[src/rtl/dice_pkg.sv]
`default_nettype none
// +----------------------------------------------------------------------+
// | dice_pkg                                                             |
// | Shared types and constants for the per-subset DIC flow.             |
// | Revision: 1.0                                                        |
// +----------------------------------------------------------------------+
package dice_pkg;

  typedef enum logic [3:0] {
    S_IDLE       = 4'd0,
    S_HDR_ADDR   = 4'd1,
    S_HDR_W1     = 4'd2,
    S_HDR_W2     = 4'd3,
    S_HDR_CAP    = 4'd4,
    S_ISSUE      = 4'd5,
    S_WAIT_COORD = 4'd6,
    S_START_CORR = 4'd7,
    S_WAIT_CORR  = 4'd8,
    S_NEXT       = 4'd9,
    S_FINISH     = 4'd10
  } sched_state_t;

  localparam int unsigned BRAM_RD_LATENCY     = 3;
  localparam logic [31:0] HEADER_ADDR_DEFAULT = 32'd0;
  localparam int unsigned WORD_BYTE_SHIFT     = 2;

endpackage : dice_pkg
`default_nettype wire

[src/rtl/param_port_mux.sv]
`default_nettype none
// +----------------------------------------------------------------------+
// | param_port_mux                                                       |
// | Registered 2:1 mux of the parameter BRAM read port.                 |
// | Revision: 1.0                                                        |
// +----------------------------------------------------------------------+
module param_port_mux (
  input  logic        clock,
  input  logic        reset,
  input  logic        i_sched_owns_port,
  input  logic        i_sched_ea,
  input  logic [3:0]  i_sched_wea,
  input  logic [31:0] i_sched_addr,
  input  logic        i_intr_ea,
  input  logic [3:0]  i_intr_wea,
  input  logic [31:0] i_intr_addr,
  output logic        o_param_ea,
  output logic [3:0]  o_param_wea,
  output logic [31:0] o_param_addr
);

  always_ff @(posedge clock) begin
    if (reset) begin
      o_param_ea   <= 1'b0;
      o_param_wea  <= 4'd0;
      o_param_addr <= 32'd0;
    end else if (i_sched_owns_port) begin
      o_param_ea   <= i_sched_ea;
      o_param_wea  <= i_sched_wea;
      o_param_addr <= i_sched_addr;
    end else begin
      o_param_ea   <= i_intr_ea;
      o_param_wea  <= i_intr_wea;
      o_param_addr <= i_intr_addr;
    end
  end

endmodule : param_port_mux
`default_nettype wire

[src/rtl/subset_scheduler.sv]
`default_nettype none
// +----------------------------------------------------------------------+
// | subset_scheduler                                                     |
// | Reads the subset count header, then steps each subset through the   |
// | subset interface and the correlation engine.                        |
// | Revision: 1.0                                                        |
// +----------------------------------------------------------------------+
module subset_scheduler
  import dice_pkg::*;
#(
  parameter logic [31:0] HEADER_ADDR = HEADER_ADDR_DEFAULT,
  parameter logic [31:0] MAX_SUBSETS = 32'd65536
) (
  input  logic        clock,
  input  logic        reset,
  input  logic        parameters_done,
  input  logic        start,
  output logic        param_ea,
  output logic [3:0]  param_wea,
  output logic [31:0] param_addr,
  input  logic [31:0] param_dout,
  input  logic        intr_param_ea,
  input  logic [3:0]  intr_param_wea,
  input  logic [31:0] intr_param_addr,
  output logic        coord_new_subset,
  output logic [31:0] coord_subset_number,
  input  logic        coord_interface_done,
  output logic        corr_start,
  input  logic        corr_done,
  output logic [31:0] num_subsets,
  output logic        busy,
  output logic        all_done,
  output logic        count_clamped
);

  sched_state_t r_state;
  logic         r_seen_low;
  logic         w_owns_port;
  logic         w_over;
  logic [31:0]  w_clamped;
  logic [32:0]  w_next_number;

  assign w_owns_port   = (r_state == S_HDR_ADDR) || (r_state == S_HDR_W1) ||
                         (r_state == S_HDR_W2)   || (r_state == S_HDR_CAP);
  assign w_over        = (param_dout > MAX_SUBSETS);
  assign w_clamped     = w_over ? MAX_SUBSETS : param_dout;
  // Widened so the last-subset compare cannot wrap at 2^32-1.
  assign w_next_number = {1'b0, coord_subset_number} + 33'd1;

  param_port_mux u_port_mux (
    .clock             (clock),
    .reset             (reset),
    .i_sched_owns_port (w_owns_port),
    .i_sched_ea        (1'b1),
    .i_sched_wea       (4'd0),
    .i_sched_addr      (HEADER_ADDR),
    .i_intr_ea         (intr_param_ea),
    .i_intr_wea        (intr_param_wea),
    .i_intr_addr       (intr_param_addr),
    .o_param_ea        (param_ea),
    .o_param_wea       (param_wea),
    .o_param_addr      (param_addr)
  );

  always_ff @(posedge clock) begin
    if (reset) begin
      r_state             <= S_IDLE;
      r_seen_low          <= 1'b0;
      coord_new_subset    <= 1'b0;
      coord_subset_number <= 32'd0;
      corr_start          <= 1'b0;
      num_subsets         <= 32'd0;
      busy                <= 1'b0;
      all_done            <= 1'b0;
      count_clamped       <= 1'b0;
    end else begin
      coord_new_subset <= 1'b0;
      corr_start       <= 1'b0;
      case (r_state)
        S_IDLE: begin
          if (start && parameters_done) begin
            all_done      <= 1'b0;
            count_clamped <= 1'b0;
            busy          <= 1'b1;
            r_state       <= S_HDR_ADDR;
          end
        end
        S_HDR_ADDR: r_state <= S_HDR_W1;
        S_HDR_W1:   r_state <= S_HDR_W2;
        S_HDR_W2:   r_state <= S_HDR_CAP;
        S_HDR_CAP: begin
          num_subsets <= w_clamped;
          if (w_over) begin
            count_clamped <= 1'b1;
          end
          if (w_clamped == 32'd0) begin
            r_state <= S_FINISH;
          end else begin
            coord_subset_number <= 32'd0;
            r_state             <= S_ISSUE;
          end
        end
        S_ISSUE: begin
          coord_new_subset <= 1'b1;
          r_seen_low       <= 1'b0;
          r_state          <= S_WAIT_COORD;
        end
        S_WAIT_COORD: begin
          // A high level is trusted only after a low has been observed,
          // so the previous subset's done level cannot launch correlation.
          if (!coord_interface_done) begin
            r_seen_low <= 1'b1;
          end else if (r_seen_low) begin
            r_state <= S_START_CORR;
          end
        end
        S_START_CORR: begin
          corr_start <= 1'b1;
          r_state    <= S_WAIT_CORR;
        end
        S_WAIT_CORR: begin
          if (corr_done) begin
            r_state <= S_NEXT;
          end
        end
        S_NEXT: begin
          if (w_next_number == {1'b0, num_subsets}) begin
            r_state <= S_FINISH;
          end else begin
            coord_subset_number <= w_next_number[31:0];
            r_state             <= S_ISSUE;
          end
        end
        S_FINISH: begin
          all_done <= 1'b1;
          busy     <= 1'b0;
          r_state  <= S_IDLE;
        end
        default: begin
          busy    <= 1'b0;
          r_state <= S_IDLE;
        end
      endcase
    end
  end

endmodule : subset_scheduler
`default_nettype wire
[config.mk]
export PLATFORM = asap7
export DESIGN_NAME = subset_scheduler
export DESIGN_NICKNAME = d
export VERILOG_FILES = /design/src/rtl/dice_pkg.sv /design/src/rtl/param_port_mux.sv /design/src/rtl/subset_scheduler.sv
export SDC_FILE = /design/constraint.sdc
export NUM_CORES = 1
export LEC_CHECK = 0
export BUFFER_PORTS_ARGS = -buffer_cell BUFx2_ASAP7_75t_R
export CORE_MARGIN = 1
export CORE_UTILIZATION = 57
export CORNER = BC
export CTS_CLUSTER_DIAMETER = 40
export DETAILED_ROUTE_END_ITERATION = 8
export PLACE_DENSITY_LB_ADDON = 0.15
export SKIP_LAST_GASP = 1
export SYNTH_ARGS = -nofsm -noshare
export SYNTH_HDL_FRONTEND = slang
export SYNTH_SLANG_ARGS = --single-unit
export TNS_END_PERCENT = 30
[constraint.sdc]
# times in ps, capacitances in fF
create_clock -name clock -period 550 [get_ports clock]
set_clock_uncertainty 20 [all_clocks]
set_input_delay 82.5 -clock clock [delete_from_list [all_inputs] [get_ports clock]]
set_output_delay 82.5 -clock clock [all_outputs]
set_load 1 [all_outputs]
# Yosys cells after proc, flatten, opt, wreduce, memory -nomap -nowiden
# Index checks and enable logic that the tools add are counted.
[classes]
reduce_logical = 18
eq_ne = 19
n_shift = 0
n_mux = 22
addsub = 1
mul = 0
div = 0
order_cmp = 1
bitwise = 1
[op_table]
columns = ["operator", "count"]
rows = [
  ["32-bit 2-to-1 mux", 3],
  ["32-bit one-hot mux with 2 select lines", 1],
  ["4-bit one-hot mux with 10 select lines", 1],
  ["32-bit by 1-bit adder with 33-bit output, second input constant", 1],
  ["33-bit by 32-bit == test with 1-bit output", 1],
  ["32-bit by 17-bit > comparator with 1-bit output, second input constant", 1],
  ["32-bit zero test", 1],
  ["4-bit 2-to-1 mux", 6],
  ["4-bit by 3-bit == test with 1-bit output, second input constant", 4],
  ["2-bit inequality test, second input constant", 8],
  ["4-bit == test, second input constant", 3],
  ["9-bit OR reduction", 1],
  ["4-bit by 2-bit == test with 1-bit output, second input constant", 2],
  ["1-bit one-hot mux with 2 select lines", 4],
  ["2-bit nonzero test", 4],
  ["1-bit 2-to-1 mux", 7],
  ["2-bit AND reduction", 3],
  ["3-bit AND reduction", 2],
  ["4-bit by 1-bit == test with 1-bit output, second input constant", 1],
  ["4-bit zero test", 1],
  ["4-bit AND reduction", 1],
  ["1-bit logical OR", 3],
  ["2-bit OR reduction", 1],
  ["1-bit logical AND", 1],
  ["1-bit inverter", 1],
]
[word_totals]
reg_bits = 111
wordCells = 74
mem_bits_rw = 0
mem_count = 0
latchBits = 0
rom_bits = 0
in_bits = 75
output_inout_bits = 106

# Longest topological paths before layout
# Gate-level depths: netlist of the first run.
[logic_depth]
ltp_word = 5
mapped_depth = 13
mapped_depth_nobuf = 8

# Cells and area by module
# A second synthesis of the first run with hierarchy kept.
[unflattened]
cells_unflattened = 779
hier_area_um2 = 92.700
[by_module_without_submodules]
columns = ["mod", "area_each_um2", "instances", "cells_each", "seq_area_each_um2"]
rows = [
  ["subset_scheduler", 64.779, 1, 545, 17.204],
  ["param_port_mux", 27.921, 1, 234, 10.789],
]

# Worst setup path after synthesis of the first run
# No wires, ideal clock.
[synth_timing]
kind = "reg2reg"
from = "reg coord_subset_number[6]"
to = "reg coord_subset_number[16]"
t_arrival_ps = 317.4
synth_period_minus_slack_ps = 344.5
stages_incl_launch_ff = 14
path_slack_ps = 205.5
t_required_ps = 522.9
setup_ps = 7.1
path_cell_list = "DFFHQNx1 -> BUFx4f -> OR4x1 -> BUFx3 -> OR3x1 -> BUFx6f -> OR5x1 -> OA21x2 -> OR5x1 -> OR4x1 -> BUFx6f -> BUFx6f -> OA211x2 -> AO21x2"
[synth_between]
elab_chain_len = 4
word_cells_on_any_way = 6
[synth_lines]
columns = ["item", "line_no", "text"]
rows = [
  ["from (decl)", "subset_scheduler.sv:26", "output logic [31:0] coord_subset_number,"],
  ["from (signal assigned)", "subset_scheduler.sv:130", "coord_subset_number <= w_next_number[31:0];"],
  ["32-bit by 1-bit adder with 33-bit output (*)", "subset_scheduler.sv:48", "assign w_next_number = {1'b0, coord_subset_number} + 33'd1;"],
  ["33-bit by 32-bit == test with 1-bit output", "subset_scheduler.sv:127", "if (w_next_number == {1'b0, num_subsets}) begin"],
  ["2-bit inequality test (no source line)", "n/a", ""],
  ["3-bit AND reduction (no source line)", "n/a", ""],
]
# Every way passes the cells marked *; elsewhere a longest branch is shown, timed or not. The select of a mux whose other input is x is not followed.
# A chain may end at the register's enable or synchronous reset.

# Worst setup path in the final report of the first run
[layout_timing]
from = "reg coord_subset_number[2]"
to = "reg coord_subset_number[15]"
# Same word-level chain as after synthesis.

==> results of run 1 <==
[routing by layer]
metal / share of wire / routed length (µm) / vias to the layer above / global-route usage
M1: - / - / 2410 / -
M2: 0.39 / 639 / 3110 / 0.235
M3: 0.44 / 733 / 409 / 0.195
M4: 0.11 / 189 / 101 / 0.0445
M5: 0.056 / 93 / 0 / 0.0456
M6: 0 / 0 / 0 / 0
M7: 0 / 0 / - / 0
[per-stage QoR]
step | hold WS [ps] | std cells | worst slack (ps) | util | instance area (µm²)
6_report | 22.0 | 873 | 95.9 | 0.678 | 92.2
5_1_grt | 18.0 | 873 | 85.8 | 0.678 | 92.2
2_1_floorplan | 27.1 | 658 | 205 | - | 79.9
4_1_cts | 20.6 | 873 | 103 | 0.678 | 92.2
3_3_place_gp | 26.3 | 857 | 105 | 0.662 | 90.0
3_5_place_dp | 26.7 | 857 | 98.8 | 0.662 | 90.0
[registers in the layout, indices dropped and copies added (netlist names)]
register	cells
r_state	4
u_port_mux.o_param_ea	1
u_port_mux.o_param_addr	32
num_subsets	17
r_seen_low	1
coord_subset_number	32
count_clamped	1
u_port_mux.o_param_wea	4
all_done	1
coord_new_subset	1
busy	1
corr_start	1
[final cells by class]
| class | instances | area, µm² | share of cell area |
|---|---|---|---|
| Clock buffer | 11 | 1.43 | 0.0155 |
| Clock inverter | 5 | 0.773 | 0.00838 |
| Inverter | 107 | 4.68 | 0.0508 |
| Multi-Input combinational cell | 388 | 42.1 | 0.457 |
| Sequential cell | 96 | 28.0 | 0.304 |
| Tap cell | 86 | 2.51 | 0.0272 |
| Tie cell | 15 | 0.656 | 0.00712 |
| Timing Repair Buffer | 165 | 12.0 | 0.130 |
[synth_stat cells, types with 12 or more instances]
library cell | number | share of area
OA21x2 | 17 | 0.022
BUFx2 | 37 | 0.034
OR3x1 | 25 | 0.028
AND4x1 | 20 | 0.026
XNOR2x2 | 28 | 0.057
OR4x1 | 20 | 0.026
DFFHQNx1 | 96 | 0.35
AND2x2 | 72 | 0.079
AND3x1 | 33 | 0.036
AO21x1 | 27 | 0.030
NOR2x1 | 28 | 0.031
AO32x1 | 12 | 0.018
INVx1 | 107 | 0.059
[power by group through the flow]
| stage | combinational, mW | sequential (mW) | clock (mW) |
|---|---|---|---|
| 3_3_place_gp | 0.253 | 0.366 | 0 |
| 6_report | 0.254 | 0.355 | 0.174 |
| 4_1_cts | 0.256 | 0.355 | 0.176 |
| 3_5_place_dp | 0.256 | 0.366 | 0 |
| 5_1_grt | 0.268 | 0.358 | 0.184 |
| 2_1_floorplan | 0.224 | 0.350 | 0 |
[how the worst max path moves through the flow]
| stage | slack, ps | cells past startpoint | end |
|---|---|---|---|
| global placement | 105 | 8 | coord_subset_number[15]$_SDFFE_PP0P_ |
| global route | 86 | 8 | coord_subset_number[15]$_SDFFE_PP0P_ |
| CTS | 103 | 8 | coord_subset_number[15]$_SDFFE_PP0P_ |
| floorplan | 205 | 13 | coord_subset_number[16]$_SDFFE_PP0P_ |
| detailed placement | 99 | 8 | coord_subset_number[15]$_SDFFE_PP0P_ |
| finish | 96 | 8 | coord_subset_number[15]$_SDFFE_PP0P_ |
[logic make-up (layout without fill, tap and decap cells)]
group / count (synthesis) / after routing
simple gates: 240 / 240
buf+inv: 159 / 288
compound gates: 107 / 107
flops: 96 / 96
xor+xnor: 41 / 41
other cells: 1 / 15
==> impl_results.md, run 1 <==
- Routed wire length: 1.66 mm
- Clock share of power: 0.222
- First-pass GRT wire length: 2.65 mm
- Switching power: roughly 0.24 mW
- Max transition margin: 0.495
- Worst path bufs/invs: 0
- Critical Path End Type: flip-flop
- Post_cts resized: 0
- Die Span Y: 13.8 µm
- Row cnt: 43
- Largest family of logic cells by synthesized area: simple AND/OR/NAND/NOR gates
- Cell Pwr Density: 8490 mW/mm²
- Status: completed
- Reg2reg setup slack: roughly 96 ps
- Cts hold-fix bufs: 0
- Worst-path maximum fanout: 29
- Switch share: 0.309
- Seq/Total Area, Yosys: 0.353
- Number of post-CTS setup repair buffers: 0
- PnR Total Power: about 0.78 mW
- Syn Inst Count: between 600 and 700
- WHS Endpoint: u_port_mux.o_param_addr[3]$_SDFF_PP0_
- Fmax: roughly 2200 MHz
- R2r endpoint: coord_subset_number[15]$_SDFFE_PP0P_
- Most frequent cells in the layout: BUFx2, INVx1, DFFHQNx1
- Compound-Gate Fraction of Synth Area: 0.164
- RSZ-0062 raised after global routing: false
- CP Launch Type: flip-flop
- Comb power frac: 0.324
- Synthesized area per cell: 0.123 µm²
- Period Utilization, post-route: 0.826
- Vias in the first global route: between 5000 and 6000
- Core area: 136 µm²
- Required time worst endpoint: 579 ps
- Simple-gate area share of the yosys netlist: 0.284
- YS warnings: 1
- Reg2reg start: coord_subset_number[2]$_SDFFE_PP0P_
- Adder-cell share of the synthesized area: 0
- Worst Tran Pin Value: approximately 160 ps
- DRT iter0 DRCs: 182
- Largest delay share family, worst path: simple AND/OR/NAND/NOR gates
- Hold path cells: 2
- Largest net degree at the start of global routing: 37
- CP cell instances: OR4x1, NOR3x1, AND3x1, XNOR2x2, OR5x1, OR4x1, AND2x2, AO32x1
- Worst-Skew Late Latency: 50 ps
- Vias after detailed routing: 6030
- Fill cells: 751
- Slowest cell on crit path: OR4x1
- Distinct cells, synth: 36
- Crit path from: coord_subset_number[2]$_SDFFE_PP0P_
- Dpl hpwl: between 1 and 1.5 mm
- Post-synthesis cell area: about 79 µm²
- Peak VDD IR: between 4 and 5 mV
- DIE AREA: approximately 190 µm²
- Hold Fails Final Rpt: 0
- Arrival time at the worst endpoint: 483 ps
- Total grt overflow: 0
- Min Tclk post-route: 454 ps
- Clock Pin Slew Worst Setup and Hold Paths: between 20 and 25 ps
- Sink Count: 96
- Int Pwr: roughly 0.54 mW
- Routed WL per cell: 1.90 µm
- Reg power frac: 0.453
- Initial core utilization: 0.583
- TritonCTS clock tree: done
- Boundary Pins: 181
- Final Max Slew Viols: 0
- Share of synthesized registers carrying an async set or reset: 0
- Clk root buf: BUFx4
- DRC Markers: 0
- Hold path startpoint: intr_param_addr[3]
- Xor/xnor cell area share of the yosys netlist: 0.0833
- Pre-Repair DR Iteration Count: 4
- Setup TNS: 0 ps
- Total CTS buffers: 9
- Die W: approximately 14 µm
- Max Cap Viol: 0
- Worst hold path type: input pin to flip-flop
- Most used cell, CP: OR4x1
- R2R cell count: 8
- Leakage Power: roughly 60 nW
- Total track usage: 0.106
- Crit path largest cell delay: 77 ps
- H-tree depth: 3
- Placer Congestion: 0.591
- Critical path class: flip-flop to flip-flop
- Post-DRT Antenna Nets: 0
- P&R area growth vs syn: 16.3%
- Commonest non-fill, non-tap cell in the layout: BUFx2
- Share of cells above drive strength 1: 0.433
- Final #Nets: 857
- I/O Buffers: ~170
- Most used DFF post-synth: DFFHQNx1
- Max Root-Sink Buffers: 2
- Ant. Diodes: 0
- Via/cell ratio: 6.91
- Final Setup Violations: 0
- Synthesis-stage register bit count: 96
(Power assumes the default switching activity.)
==> inputs of run 2 (changes only) <==
--- a/config.mk
+++ b/config.mk
@@ -5,9 +5,10 @@
 export SDC_FILE = /design/constraint.sdc
 export NUM_CORES = 1
 export LEC_CHECK = 0
+export ABC_AREA = 1
 export BUFFER_PORTS_ARGS = -buffer_cell BUFx2_ASAP7_75t_R
 export CORE_MARGIN = 1
-export CORE_UTILIZATION = 57
+export CORE_UTILIZATION = 49
 export CORNER = BC
 export CTS_CLUSTER_DIAMETER = 40
 export DETAILED_ROUTE_END_ITERATION = 8
==> constraint.sdc (replaced) <==
# times in ps, capacitances in fF
create_clock -name clock -period 400 [get_ports clock]
set_clock_uncertainty 20 [all_clocks]
set_input_delay 60 -clock clock [delete_from_list [all_inputs] [get_ports clock]]
set_output_delay 60 -clock clock [all_outputs]
set_load 1 [all_outputs]
==> run 2 against run 1 <==
Cell area up 14%. Synthesized area up 11%. Register-to-register slack worse by 65 ps. Count of clock-buffer cells in the layout down 2. Maximum frequency up 23%. Clock power up 26%. Largest cell class unchanged. Sequential power up 16%. Critical path depth up 6. Cell count up 18%. Via count up 7.5%. Routed wire length up 17%. Synthesized cell count up 15%.
==> impl_results.md, run 2 <==
- Status: completed
- Clk root buf: BUFx4
- Post-DRT Antenna Nets: 0
- Final #Nets: 1001
- Final Max Slew Viols: 0
- DRT iter0 DRCs: 93
- Int Pwr: 0.553 mW
- FF/Latch Area: 28.0 µm²
- Total grt overflow: 0
- Critical Path End Type: flip-flop
- Worst path bufs/invs: 0
- Max Cap Viol: 0
- Comb power frac: 0.198
- Arrival time at the worst endpoint: slightly below 400 ps
- Switch share: 0.298
- Vias in the first global route: about 6400
- Placement Setup Slack: 37.8 ps
- Yosys top cell area share: 0.318
- DRC Markers: 0
- Top-count cell post-synth: INVx1
- Clock share of power: 0.278
- YS warnings: 1
- Slowest cell on crit path: DFFHQNx1
- Switching power: 0.235 mW
- Peak VDD IR: 3.36 mV
- Clock Pin Slew Worst Setup and Hold Paths: 25 ps
- I/O Buffers: 165
- Ranking of synthesized cells by area: DFFHQNx1, NOR2x1, AOI21x1, OAI21x1, NAND2x1
- Syn Inst Count: 738
- Total CTS buffers: 9
- Fill cells: 965
- Dpl hpwl: ~1.5 mm
- PnR Total Power: just under 0.8 mW
- Share of cells above drive strength 1: 0.388
- M3 wire length: 883 µm
- Routed WL per cell: 1.89 µm
- Leakage Power: 65.5 nW
- Reg power frac: 0.524
- Total track usage: 0.101
- Cell Pwr Density: 7510 mW/mm²
- DRT M2 WL: 743 µm
- Synthesized area per cell: 0.119 µm²
- Setup TNS: 0 ps
- First-pass GRT wire length: 3.13 mm
- Boundary Pins: 181
- Most used DFF post-synth: DFFHQNx1
- Vias after detailed routing: 6482
- Worst-path maximum fanout: 18
- RSZ-0062 raised after global routing: false
- WL M4: 249 µm
- Placer Congestion: 0.568
- Critical path class: flip-flop to flip-flop
- Leading area contributor after synthesis: DFFHQNx1
- Most frequent cells in the layout: BUFx2, INVx1, DFFHQNx1
- Die Span Y: 15.4 µm
- CP Launch Type: flip-flop
- Synth top cells by count: INVx1, DFFHQNx1, NOR2x1
- Largest net degree at the start of global routing: 39
- Period Utilization, post-route: 0.922
- Fmax: around 2700 MHz
- DIE AREA: 237 µm²
- Post-synthesis cell area: 88.0 µm²
- Max Root-Sink Buffers: 2
- Multi-input gate area: 50.1 µm²
- Via/cell ratio: 6.31
- Worst Tran Pin Value: 152 ps
- Min Tclk post-route: 369 ps
- Worst setup margin: around 31 ps
- Final Setup Violations: 0
- Die W: 15.4 µm
- Row cnt: 49
- Sink Count: 96
- Post_cts resized: 0
- Crit path largest cell delay: between 60 and 70 ps
- CP cell instances: NOR2x2, NAND2x2, NOR2x2, NAND2x2, NOR2x2, AND2x2, NOR2x2, NOR2x1, NAND2x1, NOR3x1, NAND2x1, AND2x4, NOR2x1, AOI21x1
- Worst-Skew Late Latency: 51 ps
- H-tree depth: 3
- Share of synthesized registers carrying an async set or reset: 0
- Core area: 176 µm²
- Seq/Total Area, Yosys: 0.318
- Most used cell, CP: NOR2x2
- Hold Fails Final Rpt: 0
- Pre-Repair DR Iteration Count: 4
- Synthesis-stage register bit count: 96
- Initial core utilization: 0.499
- Largest registers: coord_subset_number x32, u_port_mux.o_param_addr x32, num_subsets x17
- Commonest non-fill, non-tap cell in the layout: BUFx2
- Routed wire length: 1.94 mm
- TritonCTS clock tree: done
- Max transition margin: 0.525
- Worst hold path type: input pin to flip-flop
- Ant. Diodes: 0
- Required time worst endpoint: around 420 ps
- Largest delay share family, worst path: simple AND/OR/NAND/NOR gates
- P&R area growth vs syn: 19.1%
- Distinct cells, synth: 36
- Finished Core Util: 0.594
==> run 2: area by class of cell <==
class	instances	share of cell area
sequential	96	0.267
clock inverter	6	0.0129
timing repair buffer	209	0.146
clock buffer	9	0.00876
tap	98	0.0272
inverter	130	0.0545
multi-input combinational	465	0.477
tie	15	0.00625
==> run 2: final timing paths <==
check | cells after the start | slack [ps] | start | endpoint
worst max-delay path | 14 | 31 | coord_subset_number[1]$_SDFFE_PP0P_ | r_state[2]$_SDFFE_PP0P_
worst min-delay path | 3 | 10 | intr_param_addr[8] | u_port_mux.o_param_addr[8]$_SDFF_PP0_
worst max register to register | 14 | 31 | coord_subset_number[1]$_SDFFE_PP0P_ | r_state[2]$_SDFFE_PP0P_
worst min register to register | 2 | 24 | all_done$_SDFFE_PP0P_ | all_done$_SDFFE_PP0P_
==> run 2: metal layers <==
layer | global-route usage | share of wire | vias up
M7 | 0 | 0 | -
M3 | 0.192 | 0.45 | 371
M1 | - | - | 2647
M5 | 0.0246 | 0.033 | 2
M6 | 0 | 0 | 0
M4 | 0.0587 | 0.13 | 85
M2 | 0.217 | 0.38 | 3377
==> run 2: worst register-to-register path, stage by stage (launching register included) <==
cell	delay, ps
DFFHQNx1	61
NOR2x2	28
NAND2x2	30
NOR2x2	26
NAND2x2	21
NOR2x2	16
AND2x2	21
NOR2x2	9
NOR2x1	12
NAND2x1	13
NOR3x1	13
NAND2x1	17
AND2x4	37
NOR2x1	24
AOI21x1	11
==> run 2: cells by family after synthesis <==
kind of cell	after synthesis	share of synthesized area
buffers and inverters	176	0.113
other	1	0.000497
AND/OR/NAND/NOR	289	0.330
XOR/XNOR	16	0.0295
AO/OA/AOI/OAI	160	0.209
flip-flops	96	0.318
==> run 2: repair_timing <==
action	CTS	global route
hold buffers	36	1
setup buffers	0	0
hold endpoints to repair	36	1
==> run 2: power by group through the flow <==
| stage | Sequential, mW | Clock [mW] | Combinational [mW] |
|---|---|---|---|
| after detailed placement | 0.427 | 0 | 0.148 |
| after CTS | 0.413 | 0.222 | 0.156 |
| after floorplan | 0.425 | 0 | 0.104 |
| final | 0.413 | 0.219 | 0.156 |
| after global routing | 0.414 | 0.231 | 0.164 |
| after global placement | 0.427 | 0 | 0.146 |
==> run 2: stage by stage <==
step                hold slack [ps]  std cells  cell area, µm²
detailed placement             23.6        976            99.9
floorplan                      24.3        752            88.7
global placement               23.2        976            99.9
finish                         9.74       1028             105
CTS                          0.0394       1027             105
global route                   6.83       1028             105
==> inputs of run 3 (changes only) <==
--- a/config.mk
+++ b/config.mk
@@ -5,10 +5,10 @@
 export SDC_FILE = /design/constraint.sdc
 export NUM_CORES = 1
 export LEC_CHECK = 0
-export ABC_AREA = 1
+export ABC_AREA = 0
 export BUFFER_PORTS_ARGS = -buffer_cell BUFx2_ASAP7_75t_R
 export CORE_MARGIN = 1
-export CORE_UTILIZATION = 49
+export CORE_UTILIZATION = 48
 export CORNER = BC
 export CTS_CLUSTER_DIAMETER = 40
 export DETAILED_ROUTE_END_ITERATION = 8
==> run 3 against run 2 <==
Count of clock-buffer cells in the layout is 1 higher. Hold slack improved by 1.2 ps. Sequential power increased by 18%. Die area fell by 7.1%. Combinational power increased by 130%. Flip-flop and latch count is the same. Clock power hardly changed.
==> impl_results.md, run 3 (same netlist as run 1, synthesis figures left out) <==
- Status: completed
- Fill cells: 896
- Final #Nets: 911
- M3 wire length: 835 µm
- Total track usage: 0.101
- DRT M2 WL: 693 µm
- Post-DRT Antenna Nets: 0
- Largest registers: coord_subset_number x32, u_port_mux.o_param_addr x32, num_subsets x17
- Total CTS buffers: 9
- Leakage Power: 64.1 nW
- CP Launch Type: flip-flop
- Post-Layout Inst Area: between 90 and 100 µm²
- Via/cell ratio: 6.72
- Cell count after placement: 882
- Setup TNS: 0 ps
- PnR Total Power: 1.07 mW
- DRT iter0 DRCs: 98
- P&R area growth vs syn: 22.3%
- Routed wire length: 1.82 mm
- Vias in the first global route: about 6100
- DRC Markers: 0
- Hold Fails Final Rpt: 0
- Critical Path End Type: flip-flop
- Vias after detailed routing: 6281
- H-tree depth: 3
- Period Utilization, post-route: 0.959
- Multi-input gate area: between 40 and 50 µm²
- Reg2reg setup slack: around 16 ps
- Worst Tran Pin Value: 164 ps
- Peak VDD IR: 4.79 mV
- Worst hold path type: input pin to flip-flop
- Clock Pin Slew Worst Setup and Hold Paths: 24 ps
- Final Setup Violations: 0
- I/O Buffers: 165
- Row cnt: 47
- Boundary Pins: 181
- Most frequent cells in the layout: BUFx2, INVx1, DFFHQNx1
- Finished Layout Cells: 935
- Commonest non-fill, non-tap cell in the layout: BUFx2
- Cell Pwr Density: 11100 mW/mm²
- Area after DPL: 91.7 µm²
- WHS: about 11 ps
- RSZ-0062 raised after global routing: false
- Worst-Skew Late Latency: 50 ps
- TritonCTS clock tree: done
- Ant. Diodes: 0
- Die Span Y: 14.9 µm
- Dpl hpwl: 1.42 mm
- Final Max Slew Viols: 0
- Worst-path maximum fanout: 30
- Initial core utilization: 0.488
- Min Tclk post-route: 384 ps
- Max Root-Sink Buffers: 2
- DIE AREA: 221 µm²
- Sink Count: 96
- Arrival time at the worst endpoint: 405 ps
- Required time worst endpoint: 421 ps
- Number of post-CTS setup repair buffers: 0
- Die W: roughly 15 µm
- Max transition margin: 0.487
- Placement Setup Slack: 20.8 ps
- Critical path class: flip-flop to flip-flop
- Share of cells above drive strength 1: 0.470
- Pre-Repair DR Iteration Count: 3
- Worst setup margin: around 16 ps
- Total grt overflow: 0
- Max Cap Viol: 0
- Finished Core Util: 0.597
- First-pass GRT wire length: 2.90 mm
- Fmax: 2610 MHz
- Core area: 162 µm²
- Placer Congestion: roughly 0.59
- Routed WL per cell: just under 2 µm
- FF/Latch Area: 28.0 µm²
- WL M4: 199 µm
- Clk root buf: BUFx4
- Largest net degree at the start of global routing: 37
## run 3: layout make-up
type                       count  share of cell area
tap                           94              0.0283
sequential                    96               0.289
clock inverter                 6              0.0158
multi-input combinational    388               0.434
inverter                     107              0.0483
clock buffer                  10              0.0107
timing repair buffer         219               0.167
tie                           15             0.00676
## run 3: repair_timing
item,4_1_cts,5_1_grt
endpoints found under the hold margin,36,1
hold buffers,36,1
resized for setup,0,0
## run 3: worst paths after layout
| kind | to | cells past startpoint | start |
|---|---|---|---|
| worst max-delay path | coord_subset_number[20]$_SDFFE_PP0P_ | 8 | coord_subset_number[3]$_SDFFE_PP0P_ |
| worst min-delay path | u_port_mux.o_param_wea[0]$_SDFF_PP0_ | 3 | intr_param_wea[0] |
| worst max register to register | coord_subset_number[20]$_SDFFE_PP0P_ | 8 | coord_subset_number[3]$_SDFFE_PP0P_ |
| worst min register to register | count_clamped$_SDFFE_PP0P_ | 2 | count_clamped$_SDFFE_PP0P_ |
## run 3: power breakdown
group	total, mW	internal, mW	switching, mW
clock network	0.220	0.0754	0.145
registers	0.487	0.451	0.0357
logic	0.364	0.197	0.167
## run 3: per-layer routing
metal	vias to the layer above	share of wire	global-route usage
M1	2518	-	-
M2	3237	0.38	0.219
M5	0	0.050	0.0413
M3	419	0.46	0.193
M6	0	0	0
M7	-	0	0
M4	107	0.11	0.0390
## run 3: critical path, cell delays in order (launching register included)
cell and delay (ps):
DFFHQNx1 48, OR4x1 43, OR3x1 45, OR3x1 38, XNOR2x2 25, AND5x1 29
AND5x1 35, OA21x2 48, AO32x1 31
